$ cat src/rtl/mem_issue_unit.sv
// Memory issue stage: issues the LSQ head entry to the data cache, waits for the
// response, then dequeues it and either broadcasts the load result or reports the store as done.
module mem_issue_unit #(
    parameter int unsigned ROB_IDX_W = 5,
    parameter int unsigned PD_W      = 6
) (
    input  logic                 clk,
    input  logic                 rst_n,
    input  logic                 head_valid,
    input  logic                 head_addr_valid,
    input  logic                 head_is_store,
    input  logic [31:0]          head_addr,
    input  logic [3:0]           head_rmask,
    input  logic [3:0]           head_wmask,
    input  logic [31:0]          head_wdata,
    input  logic [2:0]           head_funct3,
    input  logic [ROB_IDX_W-1:0] head_rob_idx,
    input  logic [4:0]           head_rd,
    input  logic [PD_W-1:0]      head_pd,
    input  logic [ROB_IDX_W-1:0] rob_head_idx,
    input  logic                 rob_flush,
    output logic                 lsq_dequeue,
    output logic [31:0]          dmem_addr,
    output logic [3:0]           dmem_rmask,
    output logic [3:0]           dmem_wmask,
    output logic [31:0]          dmem_wdata,
    input  logic                 dmem_resp,
    input  logic [31:0]          dmem_rdata,
    output logic                 cdb_valid,
    output logic [ROB_IDX_W-1:0] cdb_rob_idx,
    output logic [4:0]           cdb_rd,
    output logic [PD_W-1:0]      cdb_pd,
    output logic [31:0]          cdb_data,
    output logic                 store_done,
    output logic [ROB_IDX_W-1:0] store_done_rob_idx
);

    typedef enum logic [1:0] {
        S_IDLE  = 2'd0,
        S_REQ   = 2'd1,
        S_WAIT  = 2'd2,
        S_DRAIN = 2'd3
    } state_e;

    state_e               state_q, state_d;

    logic [1:0]           op_lane_q, op_lane_d;
    logic [2:0]           op_funct3_q, op_funct3_d;
    logic [ROB_IDX_W-1:0] op_rob_idx_q, op_rob_idx_d;
    logic [4:0]           op_rd_q, op_rd_d;
    logic [PD_W-1:0]      op_pd_q, op_pd_d;
    logic                 op_is_store_q, op_is_store_d;

    logic [31:0]          dmem_addr_q, dmem_addr_d;
    logic [3:0]           dmem_rmask_q, dmem_rmask_d;
    logic [3:0]           dmem_wmask_q, dmem_wmask_d;
    logic [31:0]          dmem_wdata_q, dmem_wdata_d;

    logic                 cdb_valid_q, cdb_valid_d;
    logic [ROB_IDX_W-1:0] cdb_rob_idx_q, cdb_rob_idx_d;
    logic [4:0]           cdb_rd_q, cdb_rd_d;
    logic [PD_W-1:0]      cdb_pd_q, cdb_pd_d;
    logic [31:0]          cdb_data_q, cdb_data_d;
    logic                 store_done_q, store_done_d;
    logic [ROB_IDX_W-1:0] store_done_rob_idx_q, store_done_rob_idx_d;

    logic                 go;

    // Align the response word to the access lane and extend per funct3.
    function automatic logic [31:0] load_extract(input logic [31:0] rdata,
                                                 input logic [1:0]  lane,
                                                 input logic [2:0]  f3);
        logic [31:0] sh;
        sh = rdata >> {lane, 3'b000};
        case (f3)
            3'b000:  load_extract = {{24{sh[7]}}, sh[7:0]};
            3'b100:  load_extract = {24'h000000, sh[7:0]};
            3'b001:  load_extract = {{16{sh[15]}}, sh[15:0]};
            3'b101:  load_extract = {16'h0000, sh[15:0]};
            3'b010:  load_extract = sh;
            default: load_extract = 32'h0000_0000;
        endcase
    endfunction

    // Stores wait for the ROB head; loads go as soon as the address is known.
    assign go = head_valid & head_addr_valid & ~rob_flush &
                (~head_is_store | (head_rob_idx == rob_head_idx));

    always_comb begin
        state_d              = state_q;
        op_lane_d            = op_lane_q;
        op_funct3_d          = op_funct3_q;
        op_rob_idx_d         = op_rob_idx_q;
        op_rd_d              = op_rd_q;
        op_pd_d              = op_pd_q;
        op_is_store_d        = op_is_store_q;
        dmem_addr_d          = 32'h0000_0000;
        dmem_rmask_d         = 4'h0;
        dmem_wmask_d         = 4'h0;
        dmem_wdata_d         = 32'h0000_0000;
        cdb_valid_d          = 1'b0;
        cdb_rob_idx_d        = cdb_rob_idx_q;
        cdb_rd_d             = cdb_rd_q;
        cdb_pd_d             = cdb_pd_q;
        cdb_data_d           = cdb_data_q;
        store_done_d         = 1'b0;
        store_done_rob_idx_d = store_done_rob_idx_q;
        lsq_dequeue          = 1'b0;

        case (state_q)
            S_IDLE: begin
                if (go) begin
                    state_d       = S_REQ;
                    op_lane_d     = head_addr[1:0];
                    op_funct3_d   = head_funct3;
                    op_rob_idx_d  = head_rob_idx;
                    op_rd_d       = head_rd;
                    op_pd_d       = head_pd;
                    op_is_store_d = head_is_store;
                    dmem_addr_d   = {head_addr[31:2], 2'b00};
                    dmem_rmask_d  = head_is_store ? 4'h0 : head_rmask;
                    dmem_wmask_d  = head_is_store ? head_wmask : 4'h0;
                    dmem_wdata_d  = head_is_store ? head_wdata : 32'h0000_0000;
                end
            end
            S_REQ: begin
                state_d = rob_flush ? S_DRAIN : S_WAIT;
            end
            S_WAIT: begin
                if (dmem_resp) begin
                    state_d = S_IDLE;
                    if (!rob_flush) begin
                        lsq_dequeue = 1'b1;
                        if (op_is_store_q) begin
                            store_done_d         = 1'b1;
                            store_done_rob_idx_d = op_rob_idx_q;
                        end else begin
                            cdb_valid_d   = 1'b1;
                            cdb_rob_idx_d = op_rob_idx_q;
                            cdb_rd_d      = op_rd_q;
                            cdb_pd_d      = op_pd_q;
                            cdb_data_d    = load_extract(dmem_rdata, op_lane_q, op_funct3_q);
                        end
                    end
                end else if (rob_flush) begin
                    state_d = S_DRAIN;
                end
            end
            S_DRAIN: begin
                if (dmem_resp) begin
                    state_d = S_IDLE;
                end
            end
            default: state_d = S_IDLE;
        endcase
    end

    always_ff @(posedge clk) begin
        if (!rst_n) begin
            state_q              <= S_IDLE;
            op_lane_q            <= 2'b00;
            op_funct3_q          <= 3'b000;
            op_rob_idx_q         <= '0;
            op_rd_q              <= 5'd0;
            op_pd_q              <= '0;
            op_is_store_q        <= 1'b0;
            dmem_addr_q          <= 32'h0000_0000;
            dmem_rmask_q         <= 4'h0;
            dmem_wmask_q         <= 4'h0;
            dmem_wdata_q         <= 32'h0000_0000;
            cdb_valid_q          <= 1'b0;
            cdb_rob_idx_q        <= '0;
            cdb_rd_q             <= 5'd0;
            cdb_pd_q             <= '0;
            cdb_data_q           <= 32'h0000_0000;
            store_done_q         <= 1'b0;
            store_done_rob_idx_q <= '0;
        end else begin
            state_q              <= state_d;
            op_lane_q            <= op_lane_d;
            op_funct3_q          <= op_funct3_d;
            op_rob_idx_q         <= op_rob_idx_d;
            op_rd_q              <= op_rd_d;
            op_pd_q              <= op_pd_d;
            op_is_store_q        <= op_is_store_d;
            dmem_addr_q          <= dmem_addr_d;
            dmem_rmask_q         <= dmem_rmask_d;
            dmem_wmask_q         <= dmem_wmask_d;
            dmem_wdata_q         <= dmem_wdata_d;
            cdb_valid_q          <= cdb_valid_d;
            cdb_rob_idx_q        <= cdb_rob_idx_d;
            cdb_rd_q             <= cdb_rd_d;
            cdb_pd_q             <= cdb_pd_d;
            cdb_data_q           <= cdb_data_d;
            store_done_q         <= store_done_d;
            store_done_rob_idx_q <= store_done_rob_idx_d;
        end
    end

    // A flush arriving while a result is being presented kills it.
    assign cdb_valid          = cdb_valid_q & ~rob_flush;
    assign store_done         = store_done_q & ~rob_flush;
    assign cdb_rob_idx        = cdb_rob_idx_q;
    assign cdb_rd             = cdb_rd_q;
    assign cdb_pd             = cdb_pd_q;
    assign cdb_data           = cdb_data_q;
    assign store_done_rob_idx = store_done_rob_idx_q;
    assign dmem_addr          = dmem_addr_q;
    assign dmem_rmask         = dmem_rmask_q;
    assign dmem_wmask         = dmem_wmask_q;
    assign dmem_wdata         = dmem_wdata_q;

endmodule
$ cat config.mk
export PLATFORM = asap7
export DESIGN_NAME = mem_issue_unit
export DESIGN_NICKNAME = d
export VERILOG_FILES = /design/src/rtl/mem_issue_unit.sv
export SDC_FILE = /design/constraint.sdc
export NUM_CORES = 1
export LEC_CHECK = 0
export BUFFER_PORTS_ARGS = -buffer_cell BUFx2_ASAP7_75t_R
export CAP_MARGIN = 20
export CORE_MARGIN = 1
export CORE_UTILIZATION = 45
export CORNER = TC
export DETAILED_ROUTE_END_ITERATION = 8
export PLACE_DENSITY = 0.85
export SLEW_MARGIN = 20
export SYNTH_ARGS = -nofsm -noshare
export SYNTH_HDL_FRONTEND = slang
export SYNTH_SLANG_ARGS = --single-unit
$ cat constraint.sdc
# times in ps, capacitances in fF
create_clock -name clk -period 410 [get_ports clk]
set_input_delay 0 -clock clk [delete_from_list [all_inputs] [get_ports clk]]
set_output_delay 0 -clock clk [all_outputs]
set_load 1 [all_outputs]
# Yosys cells after proc, flatten, opt, wreduce, memory -nomap -nowiden
# Cells that the tools add are included.
# word_totals
regBits	151
latchBits	0
ramBits	0
rom_bits	0
in_bits	135
out_inout_bits	128
memories	0
# op_classes
n_addsub	0
n_mul	0
div	0
magnitude_cmp	0
eq_ne	11
shift	1
mux	12
bitwise	14
reduce_logical	11
# op_table
cell	n
32-bit one-hot mux with 5 select lines	1
32-bit by 5-bit right shift with 32-bit output	1
4-bit AND reduction	3
2-bit two-way mux	4
1-bit inverter	8
2-bit one-hot mux with 4 select lines	1
4-bit OR reduction	2
3-bit equality test (second input constant)	2
1-bit two-way mux	6
3-bit AND reduction	2
1-bit AND	5
5-bit equality test	1
2-bit equality test (second input constant)	2
2-bit != test (second input constant)	2
2-bit AND reduction	2
3-bit by 1-bit equality test with 1-bit output (second input constant)	1
3-bit by 2-bit equality test with 1-bit output (second input constant)	1
3-bit logical NOT	1
3-bit != test (second input constant)	1
2-bit by 1-bit equality test with 1-bit output (second input constant)	1
2-bit logical NOT	1
1-bit bitwise OR	1

# Longest topological paths before layout
# Gate-level depths: netlist (run 1).
# depth
word_depth	5
ltp_mapped	8

# Least setup slack after synthesis (run 1)
# OpenSTA, ideal clock, no wires.
# synth_timing
kind	register to register
from	reg op_lane_q[1]
to	reg cdb_data_q[21] (netlist: cdb_data[21])
t_arrival_ps	244.0
path_slack_ps	160.3
stages_incl_launch_ff	8
path_buffers	2
period_less_slack_ps	249.7
cell_sequence	DFFHQNx1 > BUFx6f > AND2x4 > AO21x1 > AO32x1 > OR3x2 > BUFx6f > OA21x2
# synth_via
elab_chain_len	2
# synth_lines
item	line_no	rtl
start: declaration	47	logic [1:0] op_lane_q, op_lane_d;
start signal: assignment	180	op_lane_q <= op_lane_d;
32-bit by 5-bit right shift with 32-bit output	74	sh = rdata >> {lane, 3'b000};
32-bit one-hot mux with 5 select lines	75	case (f3)
end signal: assignment	194	cdb_data_q <= cdb_data_d;
end: declaration	63	logic [31:0] cdb_data_q, cdb_data_d;
# No other way between the ends.
# A chain may end at the register's enable or synchronous reset.

# Final worst setup path (run 1)
# layout_timing
from	reg state_q[1]
to	reg op_rd_q[1]
# layout_via
elab_chain_len	2
# layout_lines
item	line_no	rtl
start: declaration	45	state_e state_q, state_d;
start signal: assignment	179	state_q <= state_d;
2-bit logical NOT	110	case (state_q)
2-bit AND reduction (no source line)	n/a	
end signal: assignment	183	op_rd_q <= op_rd_d;
end: declaration	50	logic [4:0] op_rd_q, op_rd_d;
# No other way between the ends.

==> impl_metrics.ini, run 1 <==
[synthesis]
syn-instance-count = 696
ys_seq_area_share_pct = 48.1
synthTopCellsByArea = DFFHQNx1 (48%), INVx1 (7.4%), OA211x2 (7.0%)
synthFlopType = DFFHQNx1
ys_types = 32
synth_top_cell_area_share_pct = 48.1
synth.cell_area_sq_um = 90.4
yosys-top-cells-count = INVx1 (152), DFFHQNx1 (149), AO21x1 (67)
yosysMostFrequentCell = INVx1
ys_warn_count = 1
yosysTopAreaCell = DFFHQNx1
async_flop_share_pct = 0
ys_seq_elements = 149
syn_area_per_cell_sq_um = 0.130

[global_routing]
grt_max_degree = 114
grt_pass1_vias = 7915
grt_util_all_layers_pct = 11.5
grt_pass1_wl_um = 3870
overflow = 0

[timing]
min_period_over_period_pct = 78.8
slew-limit-headroom_pct = 51.6
post-route-min-period_ps = 323
rsz0062_at_grt = false
tightestPinTransition_ps = 155
hold_viol_final = 0
tns_ps = 0
drv_slew = 0
timing.fmax_mhz = 3100
finClkSkew_ps = 6.77
finalSetupViolCount = 0

[layout]
n_antenna_cell = 0
syn_to_final_growth_pct = 66.9
design_area_sq_um = 151
final_cells = 1520
layout.nets = 1538
drive_gt1_share_pct = 66.8

[floorplan]
top_level_ports = 263
rows = 52
fp.coreArea_sq_um = 198
die_area_sq_um = 262
start_util_pct = 45.7
dieWidth_um = 16.2
die_y_um = 16.2

[clock_tree]
h-tree-depth = 4
clk_latency_ps = 85
cts_root_buffer = BUFx4
cts_buffers = 17
cts.sinks = 149
cts_tree = done
ctsResizeCount = 0
path_clk_slew_ps = 18
clockBufferDepth = 2

[drt]
viasPerCell = 6.34
wl_per_cell_um = 2.15
vias = 9633
drt_iter0_drc = 236
wl_um = 3270
m4_length_um = 314
drc = 0
ant_nets = 0
wl_m3_um = 1710
first_pass_iters = 4
wirelength_m2_um = 1020

[power_and_ir_drop]
total_leakage_power_nw = 155
swShare_pct = 28.3
clkPwrFrac_pct = 41.7
ir_worst_vdd_v = 0.00428
seq_power_share_pct = 41.6
power_w = 0.00109
switchingPower_w = 0.000309
power.density_mw_per_mm2 = 7230
intPower_w = 0.000781
power_frac_comb_pct = 16.8

[worst_setup_path]
cp_cell_sequence = AND3x1, BUFx3, NAND2x1, OA211x2, BUFx2
worstPathArrival_ps = 395
critPathMaxStageDelay_ps = 87
crit_fanout = 29
critical-path-slowest-cell = NAND2x1
start_kind = flop
path_buf_inv = 2
crit_required_ps = 482
crit_path_end_kind = flop
crit_type = flop to flop
cp_top_family = simple AND/OR/NAND/NOR gates

[placed_design]
hpwl_um = 1540
placed_area_sq_um = 109
placed_cells = 1022
portBuffers = 260
place_congestion = 0.560

[job]
drv_cap = 0

[worst_hold_path]
hold_path.class = input port to flop

[status]
outcome = finished, final reports clean
cell usage in the layout (no fill, tap or decap), types with 3 or more instances in the layout:
cell / instances
AO21x1: 67
BUFx3: 6
NAND2x1: 24
OA211x2: 54
BUFx10: 16
AND4x1: 8
AND2x4: 13
AO211x2: 9
OAI22x1: 7
AND5x1: 3
AND3x1: 37
OA21x2: 34
AND2x2: 60
AO22x1: 7
BUFx2: 726
DFFHQNx1: 149
INVx1: 152
OAI21x1: 7
NOR2x1: 3
area by class of cell:
cell class / instances / area (sq um)
timing repair buffer: 734 / 53.7
fill: 760 / 47.0
sequential: 149 / 43.4
multi-input combinational: 345 / 36.2
inverter: 154 / 6.77
clock buffer: 18 / 3.81
clock inverter: 14 / 3.79
tap: 104 / 3.03
tie: 2 / 0.0875
worst register-to-register path: cells and delay by family, from the launching register on:
family          cells  stage delay, ps
simple gates        2             121
buf+inv             2              61
compound gates      1              57
flops               1              73
power by group through the flow:
stage | sequential (W) | clock, W | combinational [W]
after floorplan | 0.000469 | 0 | 0.0000761
after global placement | 0.000470 | 0 | 0.000110
after detailed placement | 0.000470 | 0 | 0.000111
after CTS | 0.000454 | 0.000453 | 0.000136
after global routing | 0.000453 | 0.000467 | 0.000189
final | 0.000453 | 0.000454 | 0.000183
worst paths after layout:
check	slack, ps	to	startpoint	cells past startpoint
worst max-delay path	87	op_rd_q[1]$_SDFFE_PN0P_	state_q[1]$_SDFFE_PN0P_	5
worst min-delay path	0.4	store_done_q$_SDFF_PP0_	rst_n	3
worst max register to register	87	op_rd_q[1]$_SDFFE_PN0P_	state_q[1]$_SDFFE_PN0P_	5
worst min register to register	69	cdb_data[0]$_SDFFE_PN0P_	cdb_data[0]$_SDFFE_PN0P_	2
what timing repair did:
action                    in CTS  in global routing
hold buffers                 213                253
hold endpoints to repair     126                126
setup buffers                  0                  0
logic make-up (layout without fill, tap and decap cells):
group / after synthesis / count (layout) / synth area share (%)
buf+inv: 201 / 920 / 11.8
compound gates: 190 / 190 / 23.7
simple gates: 153 / 153 / 16.0
flops: 149 / 149 / 48.1
xor+xnor: 2 / 2 / 0.355
other cells: 1 / 2 / 0.0484
per-layer routing:
layer  part of all wire, %  up-vias  GRT usage, %
M7                       0        -             0
M6                       0        2             0
M5                     7.0        2          5.31
M4                     9.6      219          3.42
M3                      52      859          23.8
M2                      31     4896          23.7
M1                       -     3655             -
metrics by stage:
step           util [%]  hold WS (ps)  setup slack (ps)
5_1_grt            76.2         -1.29              76.1
3_5_place_dp       55.2          20.0               117
4_1_cts            66.9         -55.0               100
3_3_place_gp       55.2          19.8               121
2_1_floorplan         -          2.57               160
6_report           76.2         0.410              87.0
sequential cells by signal, indices dropped and copies added, names as in the netlist, 2 cells and up:
| signal | count |
|---|---|
| cdb_rd | 5 |
| op_lane_q | 2 |
| dmem_wmask | 4 |
| op_funct3_q | 3 |
| op_pd_q | 6 |
| dmem_wdata | 32 |
| state_q | 2 |
| op_rob_idx_q | 5 |
| cdb_rob_idx | 5 |
| store_done_rob_idx | 5 |
| dmem_addr | 30 |
| cdb_pd | 6 |
| op_rd_q | 5 |
| cdb_data | 32 |
| dmem_rmask | 4 |
(Power assumes the default switching activity.)
==> run 2, diff against run 1 <==
clock period = 320 ps   (was 410 ps; I/O delays follow)
==> impl_metrics.ini, run 2 (synthesis gave the netlist of run 1 again) <==
[status]
outcome = complete, but fails checks
violations = negative hold slack

[floorplan]
start_util_pct = 45.7
rows = 52
fp.coreArea_sq_um = 198
dieWidth_um = 16.2
top_level_ports = 263
die_y_um = 16.2
die_area_sq_um = 262

[worst_setup_path]
crit_fanout = 15
r2r_cells = 8
ff2ff_setup_slack_ps = 12
path_buf_inv = 4
crit_path_end_kind = flop
path_common_cell = BUFx2
crit_required_ps = 390
start_kind = flop
timing.rr.end = cdb_data[6]$_SDFFE_PN0P_
crit_type = flop to flop
cp_top_family = buffers and inverters
critPathMaxStageDelay_ps = 66
cp_cell_sequence = INVx1, BUFx3, AO211x2, BUFx2, OAI21x1, BUFx2, OAI22x1, AND2x2
worstPathArrival_ps = 378
critical-path-slowest-cell = DFFHQNx1
r2r-start = op_lane_q[0]$_SDFFE_PN0P_

[worst_hold_path]
min_to = op_funct3_q[0]$_SDFFE_PN0P_
hold_depth = 5
hold_start = head_funct3[0]
hold_path.class = input port to flop

[layout]
layout.nets = 1546
design_area_sq_um = 152
syn_to_final_growth_pct = 67.9
drive_gt1_share_pct = 67.0
final_common_cell = BUFx2
multi_input_area_sq_um = 36.2
n_antenna_cell = 0
final_cells = 1528
layout_common_cells = BUFx2 (728), INVx1 (152), DFFHQNx1 (149)
final-seq-area_sq_um = 43.4
fill_cells = 678

[global_routing]
grt_pass1_wl_um = 4010
grt_max_degree = 62
overflow = 0
grt_pass1_vias = 7992
grt_util_all_layers_pct = 11.9

[clock_tree]
h-tree-depth = 4
cts_buffers = 17
cts.sinks = 149
clockBufferDepth = 2
clk_latency_ps = 85
path_clk_slew_ps = 19
cts_root_buffer = BUFx4
cts_tree = done
ctsResizeCount = 0
postCtsSetupBuffers = 0

[drt]
drc = 0
vias = 9673
wl_um = 3330
wl_per_cell_um = 2.18
first_pass_iters = 4
drt_iter0_drc = 211
ant_nets = 0
viasPerCell = 6.33

[timing]
finClkSkew_ps = 5.92
rsz0062_at_grt = false
tightestPinTransition_ps = 122
tns_ps = 0
drv_slew = 0
min_period_over_period_pct = 96.1
finalSetupViolCount = 0
hold_viol_final = 6
timing.fmax_mhz = 3250
slew-limit-headroom_pct = 62.0
holdWs_ps = -2.37
post-route-min-period_ps = 308

[placed_design]
placed_cells = 1028
hpwl_um = 1570
portBuffers = 260
placed_area_sq_um = 110
place_congestion = 0.579

[power_and_ir_drop]
ir_worst_vdd_v = 0.00533
power.density_mw_per_mm2 = 9210
total_leakage_power_nw = 156

[job]
drv_cap = 0
[run 2: metal layers]
| metal | track usage [%] | routed length (um) | vias up |
|---|---|---|---|
| M1 | - | - | 3671 |
| M2 | 24.2 | 1010 | 4932 |
| M3 | 24.7 | 1710 | 839 |
| M4 | 3.36 | 353 | 225 |
| M5 | 6.05 | 256 | 4 |
| M6 | 0 | 4 | 2 |
| M7 | 0 | 0 | - |
[run 2: worst reg2reg max path: stages (launching register included)]
cell	delay [ps]
DFFHQNx1	66
INVx1	61
BUFx3	46
AO211x2	28
BUFx2	20
OAI21x1	12
BUFx2	23
OAI22x1	13
AND2x2	25
[run 2: worst max-delay path by stage]
stage                              startpoint                         to  slack, ps  cells past startpoint
floorplan           op_lane_q[1]$_SDFFE_PN0P_  cdb_data[21]$_SDFFE_PN0P_         70                      7
global placement    op_lane_q[0]$_SDFFE_PN0P_  cdb_data[25]$_SDFFE_PN0P_         45                      5
detailed placement  op_lane_q[0]$_SDFFE_PN0P_  cdb_data[18]$_SDFFE_PN0P_         41                      5
CTS                 op_lane_q[0]$_SDFFE_PN0P_  cdb_data[21]$_SDFFE_PN0P_         40                      5
global route        op_lane_q[0]$_SDFFE_PN0P_   cdb_data[6]$_SDFFE_PN0P_          6                      8
finish              op_lane_q[0]$_SDFFE_PN0P_   cdb_data[6]$_SDFFE_PN0P_         12                      8
[run 2: where the power goes]
part	total, W	internal [W]	switching [W]
combinational	0.000236	0.000140	0.0000963
sequential	0.000581	0.000573	0.00000828
clock	0.000579	0.000289	0.000290
total	0.00140	0.00100	0.000395
[run 2: area by class of cell]
type                            instances  share of cell area [%]
Sequential cell                       149                    28.6
Timing Repair Buffer                  742                    35.9
Clock inverter                         14                    2.56
Tap cell                              104                    2.00
Tie cell                                2                  0.0576
Clock buffer                           18                    2.51
Multi-Input combinational cell        345                    23.9
Inverter                              154                    4.46
[run 2: what timing repair did]
item / CTS / global route
hold endpoints to repair: 128 / 127
hold buffers: 213 / 255
setup endpoints to repair: 0 / 0
[run 2: stage by stage]
step	hold WS, ps	worst slack (ps)	total power [W]	utilization, %
finish	-2.37	12.4	0.00140	76.7
global route	-6.53	5.52	0.00142	76.7
CTS	-55.5	40.1	0.00133	67.3
detailed placement	19.9	41.0	0.000745	55.6
global placement	19.7	45.0	0.000744	55.6
floorplan	2.57	70.3	0.000698	-
==> run 3, diff against run 2 <==
CTS_BUF_LIST = BUFx8_ASAP7_75t_R   (was unset)
==> impl_metrics.ini, run 3 (synthesis gave the netlist of run 1 again) <==
[drt]
drc = 0
viasPerCell = 6.30
first_pass_iters = 4
drt_iter0_drc = 190
wl_per_cell_um = 2.03
vias = 8553
ant_nets = 0
wl_um = 2760

[worst_setup_path]
crit_path_end_kind = flop
critPathMaxStageDelay_ps = 67
start_kind = flop
cp_cell_sequence = INVx1, AND4x1, AO32x1, OR3x2, OA21x2
crit_type = flop to flop
path_buf_inv = 1
critical-path-slowest-cell = DFFHQNx1
worstPathArrival_ps = 338
r2r_cells = 5
cp.depth = 5
ff2ff_setup_slack_ps = 33
startpoint = op_lane_q[0]$_SDFFE_PN0P_
timing.rr.end = cdb_data[27]$_SDFFE_PN0P_
cp_top_family = simple AND/OR/NAND/NOR gates
endpoint = cdb_data[27]$_SDFFE_PN0P_
crit_fanout = 16
r2r-start = op_lane_q[0]$_SDFFE_PN0P_
crit_required_ps = 371

[floorplan]
start_util_pct = 45.7
die_area_sq_um = 262
fp.coreArea_sq_um = 198
die_y_um = 16.2
top_level_ports = 263
rows = 52
dieWidth_um = 16.2

[power_and_ir_drop]
power.density_mw_per_mm2 = 9200
ir_worst_vdd_v = 0.00427
total_leakage_power_nw = 142

[status]
outcome = finished, final reports clean

[timing]
timing.fmax_mhz = 3490
slew-limit-headroom_pct = 60.9
min_period_over_period_pct = 89.6
tightestPinTransition_ps = 125
tns_ps = 0
holdWs_ps = 1.42
finClkSkew_ps = 4.58
setup_slack_ps = 33.2
finalSetupViolCount = 0
post-route-min-period_ps = 287
drv_slew = 0
rsz0062_at_grt = false
hold_viol_final = 0

[global_routing]
grt_use_m4_pct = 3.72
grt_util_m2_pct = 23.7
grt_util_all_layers_pct = 12.0
grt_max_degree = 62
busiest_layer = M3
grt.m3_usage_pct = 25.1
grt_pass1_vias = 8074
overflow = 0
grt_pass1_wl_um = 4020

[worst_hold_path]
hold_depth = 5
hold_path.class = input port to flop

[clock_tree]
cts_buffers = 17
cts_tree = done
clockBufferDepth = 2
path_clk_slew_ps = 20
clk_latency_ps = 64
h-tree-depth = 4
ctsResizeCount = 0
cts.sinks = 149
cts_root_buffer = BUFx8

[placed_design]
portBuffers = 260
place_ws_ps = 41.0
place_congestion = 0.579
hpwl_um = 1570
placed_cells = 1028

[layout]
syn_to_final_growth_pct = 53.3
n_antenna_cell = 0
layout.nets = 1376
fill_cells = 833
final_cells = 1358
final_common_cell = BUFx2
layout_common_cells = BUFx2 (558), INVx1 (152), DFFHQNx1 (149)
drive_gt1_share_pct = 62.5
final_util_pct = 70.0

[job]
drv_cap = 0
## run 3: worst min-delay path, cell delays in order
cell and delay [ps]:
BUFx2 15, BUFx2 17, BUFx2 17, AND3x1 14
BUFx2 17
## run 3: metal layers
layer | share of wire (%) | wire [um] | up-vias
M4 | 9.8 | 271 | 194
M2 | 33 | 900 | 4373
M5 | 7.4 | 205 | 0
M3 | 50 | 1380 | 655
M1 | - | - | 3331
M6 | 0 | 0 | 0
M7 | 0 | 0 | -
## run 3: layout make-up
cell class	instances	area (sq um)	share of cell area, %
clock buffers	17	2.97	2.15
tie cells	2	0.0875	0.0631
clock inverters	15	3.97	2.86
inverters	154	6.77	4.88
flip-flops and latches	149	43.4	31.3
well taps	104	3.03	2.19
multi-input cells	345	36.2	26.1
repair buffers	572	42.1	30.4
## run 3: how the worst min path moves through the flow
stage	from	end	slack, ps
after detailed placement	head_addr[19]	dmem_addr[19]$_SDFF_PN0_	20
after global routing	head_addr[2]	dmem_addr[2]$_SDFF_PN0_	-0.1
after floorplan	head_addr[10]	dmem_addr[10]$_SDFF_PN0_	3
after CTS	head_pd[5]	op_pd_q[5]$_SDFFE_PN0P_	-35
final	head_addr[13]	dmem_addr[13]$_SDFF_PN0_	1
after global placement	head_addr[2]	dmem_addr[2]$_SDFF_PN0_	20
## run 3: what timing repair did
item	CTS	global route
setup buffers	0	0
endpoints found under the hold margin	115	52
hold buffers	213	85
## run 3: per-stage QoR
stage                     cell area [sq um]  power (W)
after floorplan                        90.4   0.000698
after global placement                  110   0.000744
after detailed placement                110   0.000745
after CTS                               132    0.00125
after global routing                    139    0.00130
final                                   139    0.00128
## run 3: power breakdown
part	internal (W)	switching (W)	total, W
Sequential	0.000572	0.00000807	0.000580
Clock	0.000222	0.000277	0.000499
Combinational	0.000113	0.0000830	0.000196
